### src/rtl/qslave_seq_if.sv
// QBUS slave sequencer bus bundle: received control/data lines toward the
// sequencer and transceiver/device controls back out.
interface qslave_seq_if;
  logic        RSYNC;
  logic        RDIN;
  logic        RDOUT;
  logic        RINIT;
  logic        addr_match;
  logic        vector_req;
  logic [15:0] RDL;
  logic [15:0] rd_data;
  logic [15:0] TDL;
  logic        DALtx;
  logic        DALst;
  logic        DALbe;
  logic        TRPLY;
  logic [15:0] wr_data;
  logic        wr_strobe;
  logic        rd_strobe;
  logic        busy;

  modport master (
    output RSYNC, RDIN, RDOUT, RINIT, addr_match, vector_req, RDL, rd_data,
    input  TDL, DALtx, DALst, DALbe, TRPLY, wr_data, wr_strobe, rd_strobe, busy
  );

  modport slave (
    input  RSYNC, RDIN, RDOUT, RINIT, addr_match, vector_req, RDL, rd_data,
    output TDL, DALtx, DALst, DALbe, TRPLY, wr_data, wr_strobe, rd_strobe, busy
  );
endinterface

### src/rtl/qslave_seq.sv
// QBUS slave reply sequencer: synchronizes the received bus handshake and
// steps DATI/DATO/DATIO/IAK cycles through registered transceiver controls.
module qslave_seq #(
  parameter int unsigned SETTLE = 2
) (
  input  logic         clk20,
  input  logic         reset,
  qslave_seq_if.slave  bus
);

  typedef enum logic [2:0] {
    IDLE     = 3'd0,
    RD_SETUP = 3'd1,
    RD_REPLY = 3'd2,
    WR_REPLY = 3'd3,
    HOLD     = 3'd4
  } state_t;

  localparam logic [3:0] SETTLE_C = 4'(SETTLE);

  logic [5:0]  meta_r;
  logic [5:0]  sync_r;
  logic        sRSYNC, sRDIN, sRDOUT, sRINIT, saddr_match, svector_req;

  state_t      state_r, state_s;
  logic [3:0]  cnt_r, cnt_s;
  logic        vec_r, vec_s;
  logic        wr_done_r, wr_done_s;
  logic [15:0] tdl_r, tdl_s;
  logic [15:0] wr_data_r, wr_data_s;
  logic        daltx_r, daltx_s;
  logic        dalst_r, dalst_s;
  logic        dalbe_r, dalbe_s;
  logic        trply_r, trply_s;
  logic        rd_strobe_r, rd_strobe_s;
  logic        wr_strobe_r, wr_strobe_s;
  logic        busy_r, busy_s;
  logic        read_req_s, write_req_s, abort_s;

  assign {sRSYNC, sRDIN, sRDOUT, sRINIT, saddr_match, svector_req} = sync_r;

  // Two-flop synchronizer for all asynchronous bus and decode inputs
  always_ff @(posedge clk20) begin
    if (reset) begin
      meta_r <= 6'b000000;
      sync_r <= 6'b000000;
    end else begin
      meta_r <= {bus.RSYNC, bus.RDIN, bus.RDOUT, bus.RINIT, bus.addr_match, bus.vector_req};
      sync_r <= meta_r;
    end
  end

  // A vector read (IAK) arrives with SYNC low; only a data cycle can be aborted by SYNC dropping
  assign read_req_s  = sRDIN & ((sRSYNC & saddr_match) | (~sRSYNC & svector_req));
  assign write_req_s = sRDOUT & sRSYNC & saddr_match & ~sRDIN;
  assign abort_s     = ~sRSYNC & ~vec_r;

  // Next-state and next-output decode
  always_comb begin
    state_s     = state_r;
    cnt_s       = cnt_r;
    vec_s       = vec_r;
    wr_done_s   = wr_done_r;
    tdl_s       = tdl_r;
    wr_data_s   = wr_data_r;
    daltx_s     = 1'b0;
    dalst_s     = 1'b0;
    dalbe_s     = 1'b0;
    trply_s     = 1'b0;
    rd_strobe_s = 1'b0;
    wr_strobe_s = 1'b0;
    if (sRINIT) begin
      state_s   = IDLE;
      cnt_s     = 4'd0;
      vec_s     = 1'b0;
      wr_done_s = 1'b0;
    end else begin
      case (state_r)
        IDLE: begin
          wr_done_s = 1'b0;
          if (read_req_s) begin
            state_s = RD_SETUP;
            vec_s   = ~sRSYNC;
            cnt_s   = 4'd1;
            daltx_s = 1'b1;
            tdl_s   = bus.rd_data;
          end else if (write_req_s) begin
            state_s     = WR_REPLY;
            vec_s       = 1'b0;
            wr_done_s   = 1'b1;
            wr_data_s   = bus.RDL;
            wr_strobe_s = 1'b1;
            trply_s     = 1'b1;
          end else begin
            vec_s = 1'b0;
          end
        end
        RD_SETUP: begin
          if (abort_s) begin
            state_s = IDLE;
          end else if (cnt_r == SETTLE_C) begin
            state_s = RD_REPLY;
            tdl_s   = bus.rd_data;
            daltx_s = 1'b1;
            dalbe_s = 1'b1;
            trply_s = 1'b1;
            dalst_s = 1'b1;
          end else begin
            cnt_s   = cnt_r + 4'd1;
            tdl_s   = bus.rd_data;
            daltx_s = 1'b1;
          end
        end
        RD_REPLY: begin
          if (abort_s) begin
            state_s = IDLE;
          end else if (!sRDIN) begin
            rd_strobe_s = 1'b1;
            state_s     = vec_r ? IDLE : HOLD;
          end else begin
            daltx_s = 1'b1;
            dalbe_s = 1'b1;
            trply_s = 1'b1;
          end
        end
        WR_REPLY: begin
          if (abort_s) begin
            state_s = IDLE;
          end else if (!sRDOUT) begin
            state_s = HOLD;
          end else begin
            trply_s = 1'b1;
          end
        end
        HOLD: begin
          // Further RDIN within this SYNC is ignored; only one write half is accepted
          if (!sRSYNC) begin
            state_s = IDLE;
          end else if (sRDOUT && saddr_match && !wr_done_r) begin
            state_s     = WR_REPLY;
            wr_done_s   = 1'b1;
            wr_data_s   = bus.RDL;
            wr_strobe_s = 1'b1;
            trply_s     = 1'b1;
          end else begin
            state_s = HOLD;
          end
        end
        default: begin
          state_s = IDLE;
        end
      endcase
    end
    busy_s = (state_s != IDLE);
  end

  // State and registered output update
  always_ff @(posedge clk20) begin
    if (reset) begin
      state_r     <= IDLE;
      cnt_r       <= 4'd0;
      vec_r       <= 1'b0;
      wr_done_r   <= 1'b0;
      tdl_r       <= 16'h0000;
      wr_data_r   <= 16'h0000;
      daltx_r     <= 1'b0;
      dalst_r     <= 1'b0;
      dalbe_r     <= 1'b0;
      trply_r     <= 1'b0;
      rd_strobe_r <= 1'b0;
      wr_strobe_r <= 1'b0;
      busy_r      <= 1'b0;
    end else begin
      state_r     <= state_s;
      cnt_r       <= cnt_s;
      vec_r       <= vec_s;
      wr_done_r   <= wr_done_s;
      tdl_r       <= tdl_s;
      wr_data_r   <= wr_data_s;
      daltx_r     <= daltx_s;
      dalst_r     <= dalst_s;
      dalbe_r     <= dalbe_s;
      trply_r     <= trply_s;
      rd_strobe_r <= rd_strobe_s;
      wr_strobe_r <= wr_strobe_s;
      busy_r      <= busy_s;
    end
  end

  assign bus.TDL       = tdl_r;
  assign bus.wr_data   = wr_data_r;
  assign bus.DALtx     = daltx_r;
  assign bus.DALst     = dalst_r;
  assign bus.DALbe     = dalbe_r;
  assign bus.TRPLY     = trply_r;
  assign bus.rd_strobe = rd_strobe_r;
  assign bus.wr_strobe = wr_strobe_r;
  assign bus.busy      = busy_r;

endmodule

### src/flat_wrapper.sv
// flat-port wrapper written by rule: the top's interface ports become plain ports
module qslave_seq_flat 
#(
  parameter int unsigned SETTLE = 2
)
  (clk20, reset, bus_RSYNC, bus_RDIN, bus_RDOUT, bus_RINIT, bus_addr_match, bus_vector_req, bus_RDL, bus_rd_data, bus_TDL, bus_DALtx, bus_DALst, bus_DALbe, bus_TRPLY, bus_wr_data, bus_wr_strobe, bus_rd_strobe, bus_busy);
  qslave_seq_if bus_i ();
  input  logic clk20;
  input  logic reset;
  input wire logic [$bits(bus_i.RSYNC)-1:0] bus_RSYNC;
  input wire logic [$bits(bus_i.RDIN)-1:0] bus_RDIN;
  input wire logic [$bits(bus_i.RDOUT)-1:0] bus_RDOUT;
  input wire logic [$bits(bus_i.RINIT)-1:0] bus_RINIT;
  input wire logic [$bits(bus_i.addr_match)-1:0] bus_addr_match;
  input wire logic [$bits(bus_i.vector_req)-1:0] bus_vector_req;
  input wire logic [$bits(bus_i.RDL)-1:0] bus_RDL;
  input wire logic [$bits(bus_i.rd_data)-1:0] bus_rd_data;
  output wire logic [$bits(bus_i.TDL)-1:0] bus_TDL;
  output wire logic [$bits(bus_i.DALtx)-1:0] bus_DALtx;
  output wire logic [$bits(bus_i.DALst)-1:0] bus_DALst;
  output wire logic [$bits(bus_i.DALbe)-1:0] bus_DALbe;
  output wire logic [$bits(bus_i.TRPLY)-1:0] bus_TRPLY;
  output wire logic [$bits(bus_i.wr_data)-1:0] bus_wr_data;
  output wire logic [$bits(bus_i.wr_strobe)-1:0] bus_wr_strobe;
  output wire logic [$bits(bus_i.rd_strobe)-1:0] bus_rd_strobe;
  output wire logic [$bits(bus_i.busy)-1:0] bus_busy;
  assign bus_i.RSYNC = bus_RSYNC;
  assign bus_i.RDIN = bus_RDIN;
  assign bus_i.RDOUT = bus_RDOUT;
  assign bus_i.RINIT = bus_RINIT;
  assign bus_i.addr_match = bus_addr_match;
  assign bus_i.vector_req = bus_vector_req;
  assign bus_i.RDL = bus_RDL;
  assign bus_i.rd_data = bus_rd_data;
  assign bus_TDL = bus_i.TDL;
  assign bus_DALtx = bus_i.DALtx;
  assign bus_DALst = bus_i.DALst;
  assign bus_DALbe = bus_i.DALbe;
  assign bus_TRPLY = bus_i.TRPLY;
  assign bus_wr_data = bus_i.wr_data;
  assign bus_wr_strobe = bus_i.wr_strobe;
  assign bus_rd_strobe = bus_i.rd_strobe;
  assign bus_busy = bus_i.busy;
  qslave_seq #(.SETTLE(SETTLE)) u_core (.clk20(clk20), .reset(reset), .bus(bus_i));
endmodule
### config.mk
export PLATFORM = asap7
export DESIGN_NAME = qslave_seq_flat
export DESIGN_NICKNAME = d
export VERILOG_FILES = /design/src/rtl/qslave_seq_if.sv /design/src/rtl/qslave_seq.sv /design/src/flat_wrapper.sv
export SDC_FILE = /design/constraint.sdc
export NUM_CORES = 1
export LEC_CHECK = 0
export BUFFER_PORTS_ARGS = -buffer_cell BUFx2_ASAP7_75t_R
export CORE_MARGIN = 1.5
export CORE_UTILIZATION = 35
export CORNER = BC
export DETAILED_ROUTE_END_ITERATION = 8
export PLACE_DENSITY = 0.61
export REMOVE_ABC_BUFFERS = 1
export SYNTH_ARGS = -nofsm -noshare
export SYNTH_HDL_FRONTEND = slang
export SYNTH_SLANG_ARGS = --single-unit
### constraint.sdc
# times in ps, capacitances in fF
create_clock -name clk20 -period 511 [get_ports clk20]
set_input_delay 76.65 -clock clk20 [delete_from_list [all_inputs] [get_ports clk20]]
set_output_delay 76.65 -clock clk20 [all_outputs]
set_load 0.5 [all_outputs]
==> impl_metrics.toml, run 1 <==
[outcome]
status = "completed"

[sta]
tightest_slew_ps = 192
finClkSkew_ps = 3.12
rsz0062_at_grt = "false"
final.setup.tns_ps = 0
fin_crit_sh_pct = 48.3
fmax_mhz = 4060
setup_viol = 0
final-hold-violation-count = 0
report.final.slew_viol_count = 0
finalCriticalPeriod_ps = 247
slew-limit-headroom_pct = 40.1

[pwr]
p_sw_mw = 0.0776
switching_share_pct = 21.2
power_density_nw_per_um2 = 8200
combinationalPowerShare_pct = 5.8
internal_power_mw = 0.288
ir_drop_mv = 1.52
p_seq_share_pct = 49.9
power_frac_clock_pct = 44.4
leakage_nw = 27.5

[worst_setup_path]
worstPathMaxFanout = 32
cp.required_ps = 547
worstSetupStartpointType = "register"
r2r_start = "u_core.state_r[2]"
crit_path_end_kind = "register"
r2r_slack_ps = 264
reg2reg_depth = 5
r2r_end = "u_core.bus.TDL[15]"
critical_path_class = "register to register"
cp.arrival_ps = 283

[clock_tree]
ctsHtreeMaxLevel = 3
cts_tree = "built"
clock_latency_ps = 44
cts.sinks = 60
cts_setup_buffers = 0
clock_path_buffers = 2
numCtsBuffers = 9
root_buffer = "BUFx2"
ctsHoldBuffers = 0
path_clk_slew_ps = 22
cts.repair.resized = 0

[floorplan]
die_w_um = 13.2
fp-row-count = 37
fp.coreArea_um2 = 101
ioPinCount = 79
die_h_um = 13.2
initial_core_util_pct = 35.8
fp.dieArea_um2 = 174

[placed_design]
placed_area_um2 = 42.6
gp_congestion = 0.527
numPortBuffers = 78
hpwlAfterDp_um = 476

[global_route]
grt_pass1_wl_mm = 1.08
grt_overflow = 0
first_global_vias = 2321
grt_start_max_net_pins = 41
grt_usage_pct = 4.69

[synth]
synth.avg_cell_area_um2 = 0.131
synthFlopType = "DFFHQNx1"
ys_seq_elements = 60
synth_area_um2 = 36.3
yosysSeqAreaShare_pct = 48.2
syn_inst = 278
async_flop_share_pct = 0
yosys_warnings = 1
synth_cell_types = 26

[drt]
vias = 2448
dr.pass1.iters = 3
wirelength_um = 646
ant_nets = 0
drc_errors = 0
viasPerCell = 5.71
drt_iter0_drc = 61
wl_per_cell_um = 1.51

[hold_path]
min_path_type = "register to register"
hold_depth = 1
min_from = "u_core.meta_r[3]"
min_to = "u_core.sync_r[3]"

[cells_and_area]
nets = 390
fin_area_um2 = 44.6
mostFrequentLayoutCell = "BUFx2"
num-fill-cells = 526
drive_above_1_share_pct = 42.5
seqCellArea_um2 = 17.5
area_delta_synth_final_pct = 23.0
antenna_cells = 0
multi_input_area_um2 = 14.8
layout_common_cells = "BUFx2, DFFHQNx1, INVx1"

[flow_run]
cap_violations = 0
## state kept, by name (all words and copies together) (netlist names), 3 cells and up
register,cells
u_core.state_r,3
u_core.sync_r,6
u_core.meta_r,6
u_core.bus.TDL,16
u_core.cnt_r,4
u_core.bus.wr_data,16
## power groups by stage
stage               logic, mW  clock network (mW)  registers [mW]
floorplan              0.0111                   0           0.189
global route           0.0225               0.170           0.183
finish                 0.0211               0.162           0.183
global placement       0.0212                   0           0.190
detailed placement     0.0212                   0           0.190
CTS                    0.0213               0.164           0.183
## metal layers
layer	GRT usage, %	vias to the layer above	wire, um
M7	0	-	0
M4	3.92	53	93
M5	3.04	0	48
M3	6.92	142	251
M1	-	1044	-
M6	0	0	0
M2	9.81	1209	252
## worst max-delay path, stage by stage (launching register included)
cell      delay (ps)
DFFHQNx1          72
AND3x1            28
OA21x2            17
OAI21x1           61
NAND2x1           24
OA211x2           23
## cell type report
type	count	share of cell area [%]
Sequential cell	60	39.2
Inverter	56	5.49
Clock buffer	15	4.44
Timing Repair Buffer	78	12.7
Clock inverter	1	0.163
Tap cell	74	4.84
Multi-Input combinational cell	145	33.1
## metrics by stage
stage	util (%)	setup slack [ps]	total power [mW]	hold WS, ps	instances
2_1_floorplan	-	288	0.201	32.4	261
3_3_place_gp	42.0	236	0.211	33.0	413
3_5_place_dp	42.0	239	0.211	33.1	413
4_1_cts	44.0	268	0.368	33.6	429
5_1_grt	44.0	252	0.376	35.2	429
6_report	44.0	264	0.366	33.4	429
## cells in the mapped netlist (3+ instances only)
master    number  area [um^2]
DFFHQNx1      60         17.5
INVx1         56         2.45
NAND2x1       42         3.67
OA211x2       35         4.08
BUFx2         11        0.802
NOR2x1        11        0.962
AND2x2        10        0.875
OA21x2         8        0.816
OR3x1          7        0.612
AND3x1         6        0.525
AND4x1         6        0.612
BUFx6f         4        0.583
OAI21x1        3        0.350
OR4x1          3        0.306
## logic make-up (layout without fill, tap and decap cells)
logic type,after synthesis,in the layout,synth area share (%)
DFF,60,60,48.2
and+or+nand+nor,88,88,22.3
xor gates and xnor gates,1,1,0.442
AOI/OAI and AO/OA,56,56,18.0
buffers and inverters,73,150,11.0
## worst max path at each step
stage,start,end,cells after the start
final,u_core.state_r[2],u_core.bus.TDL[15],5
after global routing,u_core.state_r[2],u_core.bus.TDL[15],5
after CTS,u_core.state_r[2],u_core.bus.TDL[15],5
after detailed placement,reset,u_core.cnt_r[1],5
after global placement,reset,u_core.cnt_r[1],5
after floorplan,u_core.state_r[2],u_core.bus.TDL[0],5
(Power assumes the default switching activity.)
==> run 2, diff against run 1 <==
==> constraint.sdc (replaced) <==
# times in ps, capacitances in fF
create_clock -name clk20 -period 240 [get_ports clk20]
set_input_delay 36 -clock clk20 [delete_from_list [all_inputs] [get_ports clk20]]
set_output_delay 36 -clock clk20 [all_outputs]
set_load 0.5 [all_outputs]
==> run 2 against run 1 <==
Compared with the run above:
- utilization is 1.0 points higher
- count of clock-buffer cells in the layout is 2 lower
- worst setup slack worse by 240 ps
- cell area is 2.4% higher
- sequential power is 110% higher
- sequential cell count stayed put
- die area stayed put
- non-clock buffer count is 15 higher
- power is 100% higher
- fmax is 13% higher
- wire length is 3.1% higher
==> impl_metrics.toml, run 2 (synthesized netlist as in run 1, its figures left out) <==
[hold_path]
min_to = "u_core.bus.TDL[0]"
hold_depth = 2
min_from = "bus_rd_data[0]"
min_path_type = "input pin to register"

[drt]
viasPerCell = 5.67
vias = 2511
ant_nets = 0
drc_errors = 0
wirelength_um = 666
wl_per_cell_um = 1.50
dr.pass1.iters = 3
drt_iter0_drc = 70

[worst_setup_path]
cp.required_ps = 278
cpPeakStageDelay_ps = 62
crit_slowest_cell = "DFFHQNx1"
r2r_slack_ps = 22
reg2reg_depth = 6
worstSetupStartpointType = "register"
r2r_end = "u_core.bus.wr_data[1]"
crit_path_end_kind = "register"
critical_path_class = "register to register"
worstPathCellList = "NAND3x2, OR5x1, AO21x2, BUFx6f, NAND2x1, OA211x2"
r2r_start = "u_core.state_r[0]"
cp.arrival_ps = 256
worstPathMaxFanout = 17

[cells_and_area]
utilization_pct = 45.0
layout_common_cells = "BUFx2, DFFHQNx1, INVx1"
nets = 405
area_delta_synth_final_pct = 25.9
fin_area_um2 = 45.7
antenna_cells = 0
drive_above_1_share_pct = 44.7
mostFrequentLayoutCell = "BUFx2"
num-fill-cells = 536

[floorplan]
die_h_um = 13.2
fp.dieArea_um2 = 174
die_w_um = 13.2
initial_core_util_pct = 35.8
ioPinCount = 79
fp.coreArea_um2 = 101
fp-row-count = 37

[placed_design]
hpwlAfterDp_um = 503
placed_area_um2 = 43.4
gp_congestion = 0.541
numPortBuffers = 78

[global_route]
grt_start_max_net_pins = 40
grt_usage_pct = 4.90
grt_overflow = 0
grt_pass1_wl_mm = 1.13
first_global_vias = 2486

[sta]
report.final.slew_viol_count = 0
finClkSkew_ps = 3.48
fmax_mhz = 4590
final-hold-violation-count = 0
rsz0062_at_grt = "false"
tightest_slew_ps = 78.4
setup_viol = 0
finalCriticalPeriod_ps = 218
fin_crit_sh_pct = 90.8
final.setup.tns_ps = 0
slew-limit-headroom_pct = 75.5

[clock_tree]
root_buffer = "BUFx2"
cts.sinks = 60
ctsHtreeMaxLevel = 3
cts_setup_buffers = 0
cts_tree = "built"
clock_latency_ps = 45
clock_path_buffers = 2
numCtsBuffers = 9
path_clk_slew_ps = 25

[pwr]
ir_drop_mv = 4.43
leakage_nw = 28.9
power_density_nw_per_um2 = 16300

[flow_run]
cap_violations = 0

[outcome]
status = "completed"
[run 2: changes by cell type in the layout (fill, tap and decap cells not counted), sizes merged]
cell	change
BUF	+13
INV	+1
[run 2: per-layer routing]
metal / vias up / global-route usage, % / wire [um]
M1: 1073 / - / -
M2: 1245 / 10.1 / 263
M3: 142 / 8.15 / 275
M4: 51 / 3.36 / 79
M5: 0 / 2.85 / 47
M6: 0 / 0 / 0
M7: - / 0 / 0
[run 2: worst max-delay path by stage]
stage          cells after the start  slack (ps)               from                     to
2_1_floorplan                      5          17  u_core.state_r[2]      u_core.bus.TDL[0]
3_3_place_gp                       6          24  u_core.state_r[0]  u_core.bus.wr_data[8]
3_5_place_dp                       6          22  u_core.state_r[0]  u_core.bus.wr_data[4]
4_1_cts                            6          23  u_core.state_r[0]  u_core.bus.wr_data[6]
5_1_grt                            6          15  u_core.state_r[0]  u_core.bus.wr_data[2]
6_report                           6          22  u_core.state_r[0]  u_core.bus.wr_data[1]
[run 2: timing repair]
| action | CTS | global route |
|---|---|---|
| endpoints found under the hold margin | 6 | 1 |
| resized for setup | 0 | 0 |
| hold buffers | 6 | 1 |
[run 2: cell type report]
class / instances / area (um^2) / share of cell area, %
clock inverter: 2 / 0.146 / 0.319
tap: 74 / 2.16 / 4.72
sequential: 60 / 17.5 / 38.3
clock buffer: 13 / 1.63 / 3.57
inverter: 56 / 2.45 / 5.36
timing repair buffer: 93 / 7.01 / 15.4
multi-input combinational: 145 / 14.8 / 32.4
[run 2: worst max-delay path: cells and delay by family, from the launching register on]
family          cells  cell delay, ps
compound gates      2              54
buf+inv             1              25
flops               1              62
simple gates        3              65
[run 2: report_power, final]
part	total, mW	internal [mW]	leakage [nW]	switching (mW)
Sequential	0.388	0.383	9.85	0.00534
Clock	0.310	0.170	1.45	0.140
Combinational	0.0486	0.0279	17.6	0.0207
Total	0.747	0.581	28.9	0.166
[run 2: per-stage QoR]
stage          power [mW]  hold WS (ps)  worst slack [ps]  std cells
6_report            0.747          7.81              22.2        443
5_1_grt             0.768          3.07              14.9        443
4_1_cts             0.751          1.64              23.5        442
3_5_place_dp        0.450          33.0              21.7        421
3_3_place_gp        0.450          32.9              23.5        421
2_1_floorplan       0.427          31.2              17.5        261
==> run 3, diff against run 2 <==
--- a/config.mk
+++ b/config.mk
@@ -5,8 +5,8 @@
 export SDC_FILE = /design/constraint.sdc
 export NUM_CORES = 1
 export LEC_CHECK = 0
-export BUFFER_PORTS_ARGS = -buffer_cell BUFx2_ASAP7_75t_R
-export CORE_MARGIN = 1.5
+export BUFFER_PORTS_ARGS = -buffer_cell BUFx4_ASAP7_75t_R
+export CORE_MARGIN = 1
 export CORE_UTILIZATION = 35
 export CORNER = BC
 export DETAILED_ROUTE_END_ITERATION = 8
==> run 3 against run 2 <==
Compared with the run above:
- count of clock-buffer cells in the layout up 2
- fmax is 0.18% higher
- register-to-register slack about the same
- final cell count decreased by 2.0%
- clock skew is 0.081 ps lower
- sequential cell count did not move
- critical path type unchanged
- largest power group unchanged
==> impl_metrics.toml, run 3 (synthesized netlist as in run 1, its figures left out) <==
[clock_tree]
cts_tree = "built"
cts_setup_buffers = 0
numCtsBuffers = 9
ctsHoldBuffers = 0
ctsHtreeMaxLevel = 3
root_buffer = "BUFx2"
cts.repair.resized = 0
cts.sinks = 60
clock_latency_ps = 45
path_clk_slew_ps = 22
clock_path_buffers = 2

[worst_setup_path]
cp.required_ps = 277
reg2reg_depth = 6
r2r_end = "u_core.bus.wr_data[4]"
cpPeakStageDelay_ps = 68
worst-path-stages = 6
r2r_start = "u_core.state_r[0]"
cp_top_family = "simple AND/OR/NAND/NOR gates"
crit_slowest_cell = "DFFHQNx1"
crit_path_start = "u_core.state_r[0]"
worstSetupStartpointType = "register"
cp.arrival_ps = 254
path_buf_inv = 1
worstPathMaxFanout = 32
r2r_slack_ps = 23
worstSetupEndpoint = "u_core.bus.wr_data[4]"
critical_path_class = "register to register"
worstPathCellList = "NAND3x2, OR5x1, AO21x2, BUFx6f, NAND2x1, OA211x2"
crit_path_end_kind = "register"

[floorplan]
die_h_um = 12.2
initial_core_util_pct = 35.8
ioPinCount = 79
die_w_um = 12.2
fp-row-count = 37
fp.dieArea_um2 = 148
fp.coreArea_um2 = 101

[drt]
viasPerCell = 5.74
ant_nets = 0
drc_errors = 0
drt_iter0_drc = 60
wirelength_um = 632
wl_per_cell_um = 1.46
vias = 2489
dr.pass1.iters = 4

[pwr]
finalPower_mw = 0.832
ir_drop_mv = 4.58
power_density_nw_per_um2 = 17400
leakage_nw = 31.5

[sta]
setup_viol = 0
tightest_slew_ps = 70.0
report.final.slew_viol_count = 0
fin_crit_sh_pct = 90.6
finalCriticalPeriod_ps = 217
fmax_mhz = 4600
rsz0062_at_grt = "false"
slew-limit-headroom_pct = 78.1
final.setup.tns_ps = 0
finClkSkew_ps = 3.40
final-hold-violation-count = 0

[placed_design]
hpwlAfterDp_um = 468
numPortBuffers = 78
gp_congestion = 0.549

[cells_and_area]
num-fill-cells = 511
mostFrequentLayoutCell = "BUFx4"
antenna_cells = 0
nets = 396
area_delta_synth_final_pct = 31.5
drive_above_1_share_pct = 43.3
layout_common_cells = "BUFx4, DFFHQNx1, INVx1"

[global_route]
groute.layer.m3.usage_pct = 9.39
grt_pass1_wl_mm = 1.04
grt_usage_pct = 5.44
use_m4_pct = 3.74
top_usage_layer = "M2"
grt.m2_usage_pct = 10.7
first_global_vias = 2481
grt_start_max_net_pins = 40
grt_overflow = 0

[outcome]
status = "completed"

[hold_path]
min_path_type = "input pin to register"

[flow_run]
cap_violations = 0
## run 3: metal layers
metal	vias to the layer above	wire (um)
M1	1055	-
M4	51	80
M2	1238	237
M6	0	0
M3	145	271
M5	0	44
M7	-	0
## run 3: worst min-delay path by stage
stage / startpoint / to / slack (ps) / cells past startpoint
after floorplan: reset / u_core.sync_r[0] / 31 / 1
after detailed placement: u_core.meta_r[3] / u_core.sync_r[3] / 33 / 1
final: reset / u_core.sync_r[0] / 4 / 2
after global placement: u_core.meta_r[1] / u_core.sync_r[1] / 33 / 1
after global routing: reset / u_core.sync_r[0] / 0.7 / 2
after CTS: reset / u_core.sync_r[0] / 3 / 2
## run 3: power breakdown
part	switching (mW)	leakage (nW)	internal, mW
sequential	0.00585	9.85	0.383
combinational	0.0196	19.6	0.0366
clock	0.138	2.03	0.249
total	0.164	31.5	0.668
## run 3: per-stage QoR
stage | setup WS, ps | hold slack (ps) | std cells | utilization, % | instance area [um^2]
3_5_place_dp | 24.9 | 33.0 | 419 | 44.8 | 45.4
6_report | 22.6 | 3.92 | 434 | 47.1 | 47.7
5_1_grt | 19.1 | 0.655 | 434 | 47.1 | 47.7
3_3_place_gp | 27.8 | 32.7 | 419 | 44.8 | 45.4
2_1_floorplan | 17.5 | 31.2 | 261 | - | 34.7
4_1_cts | 27.7 | 2.66 | 434 | 47.1 | 47.7
## run 3: cell type report
cell class | count | area [um^2] | area share [%]
timing repair buffer | 84 | 8.54 | 17.9
clock buffer | 15 | 2.30 | 4.83
multi-input combinational | 145 | 14.8 | 31.0
sequential | 60 | 17.5 | 36.7
inverter | 56 | 2.45 | 5.13
tap | 74 | 2.16 | 4.52
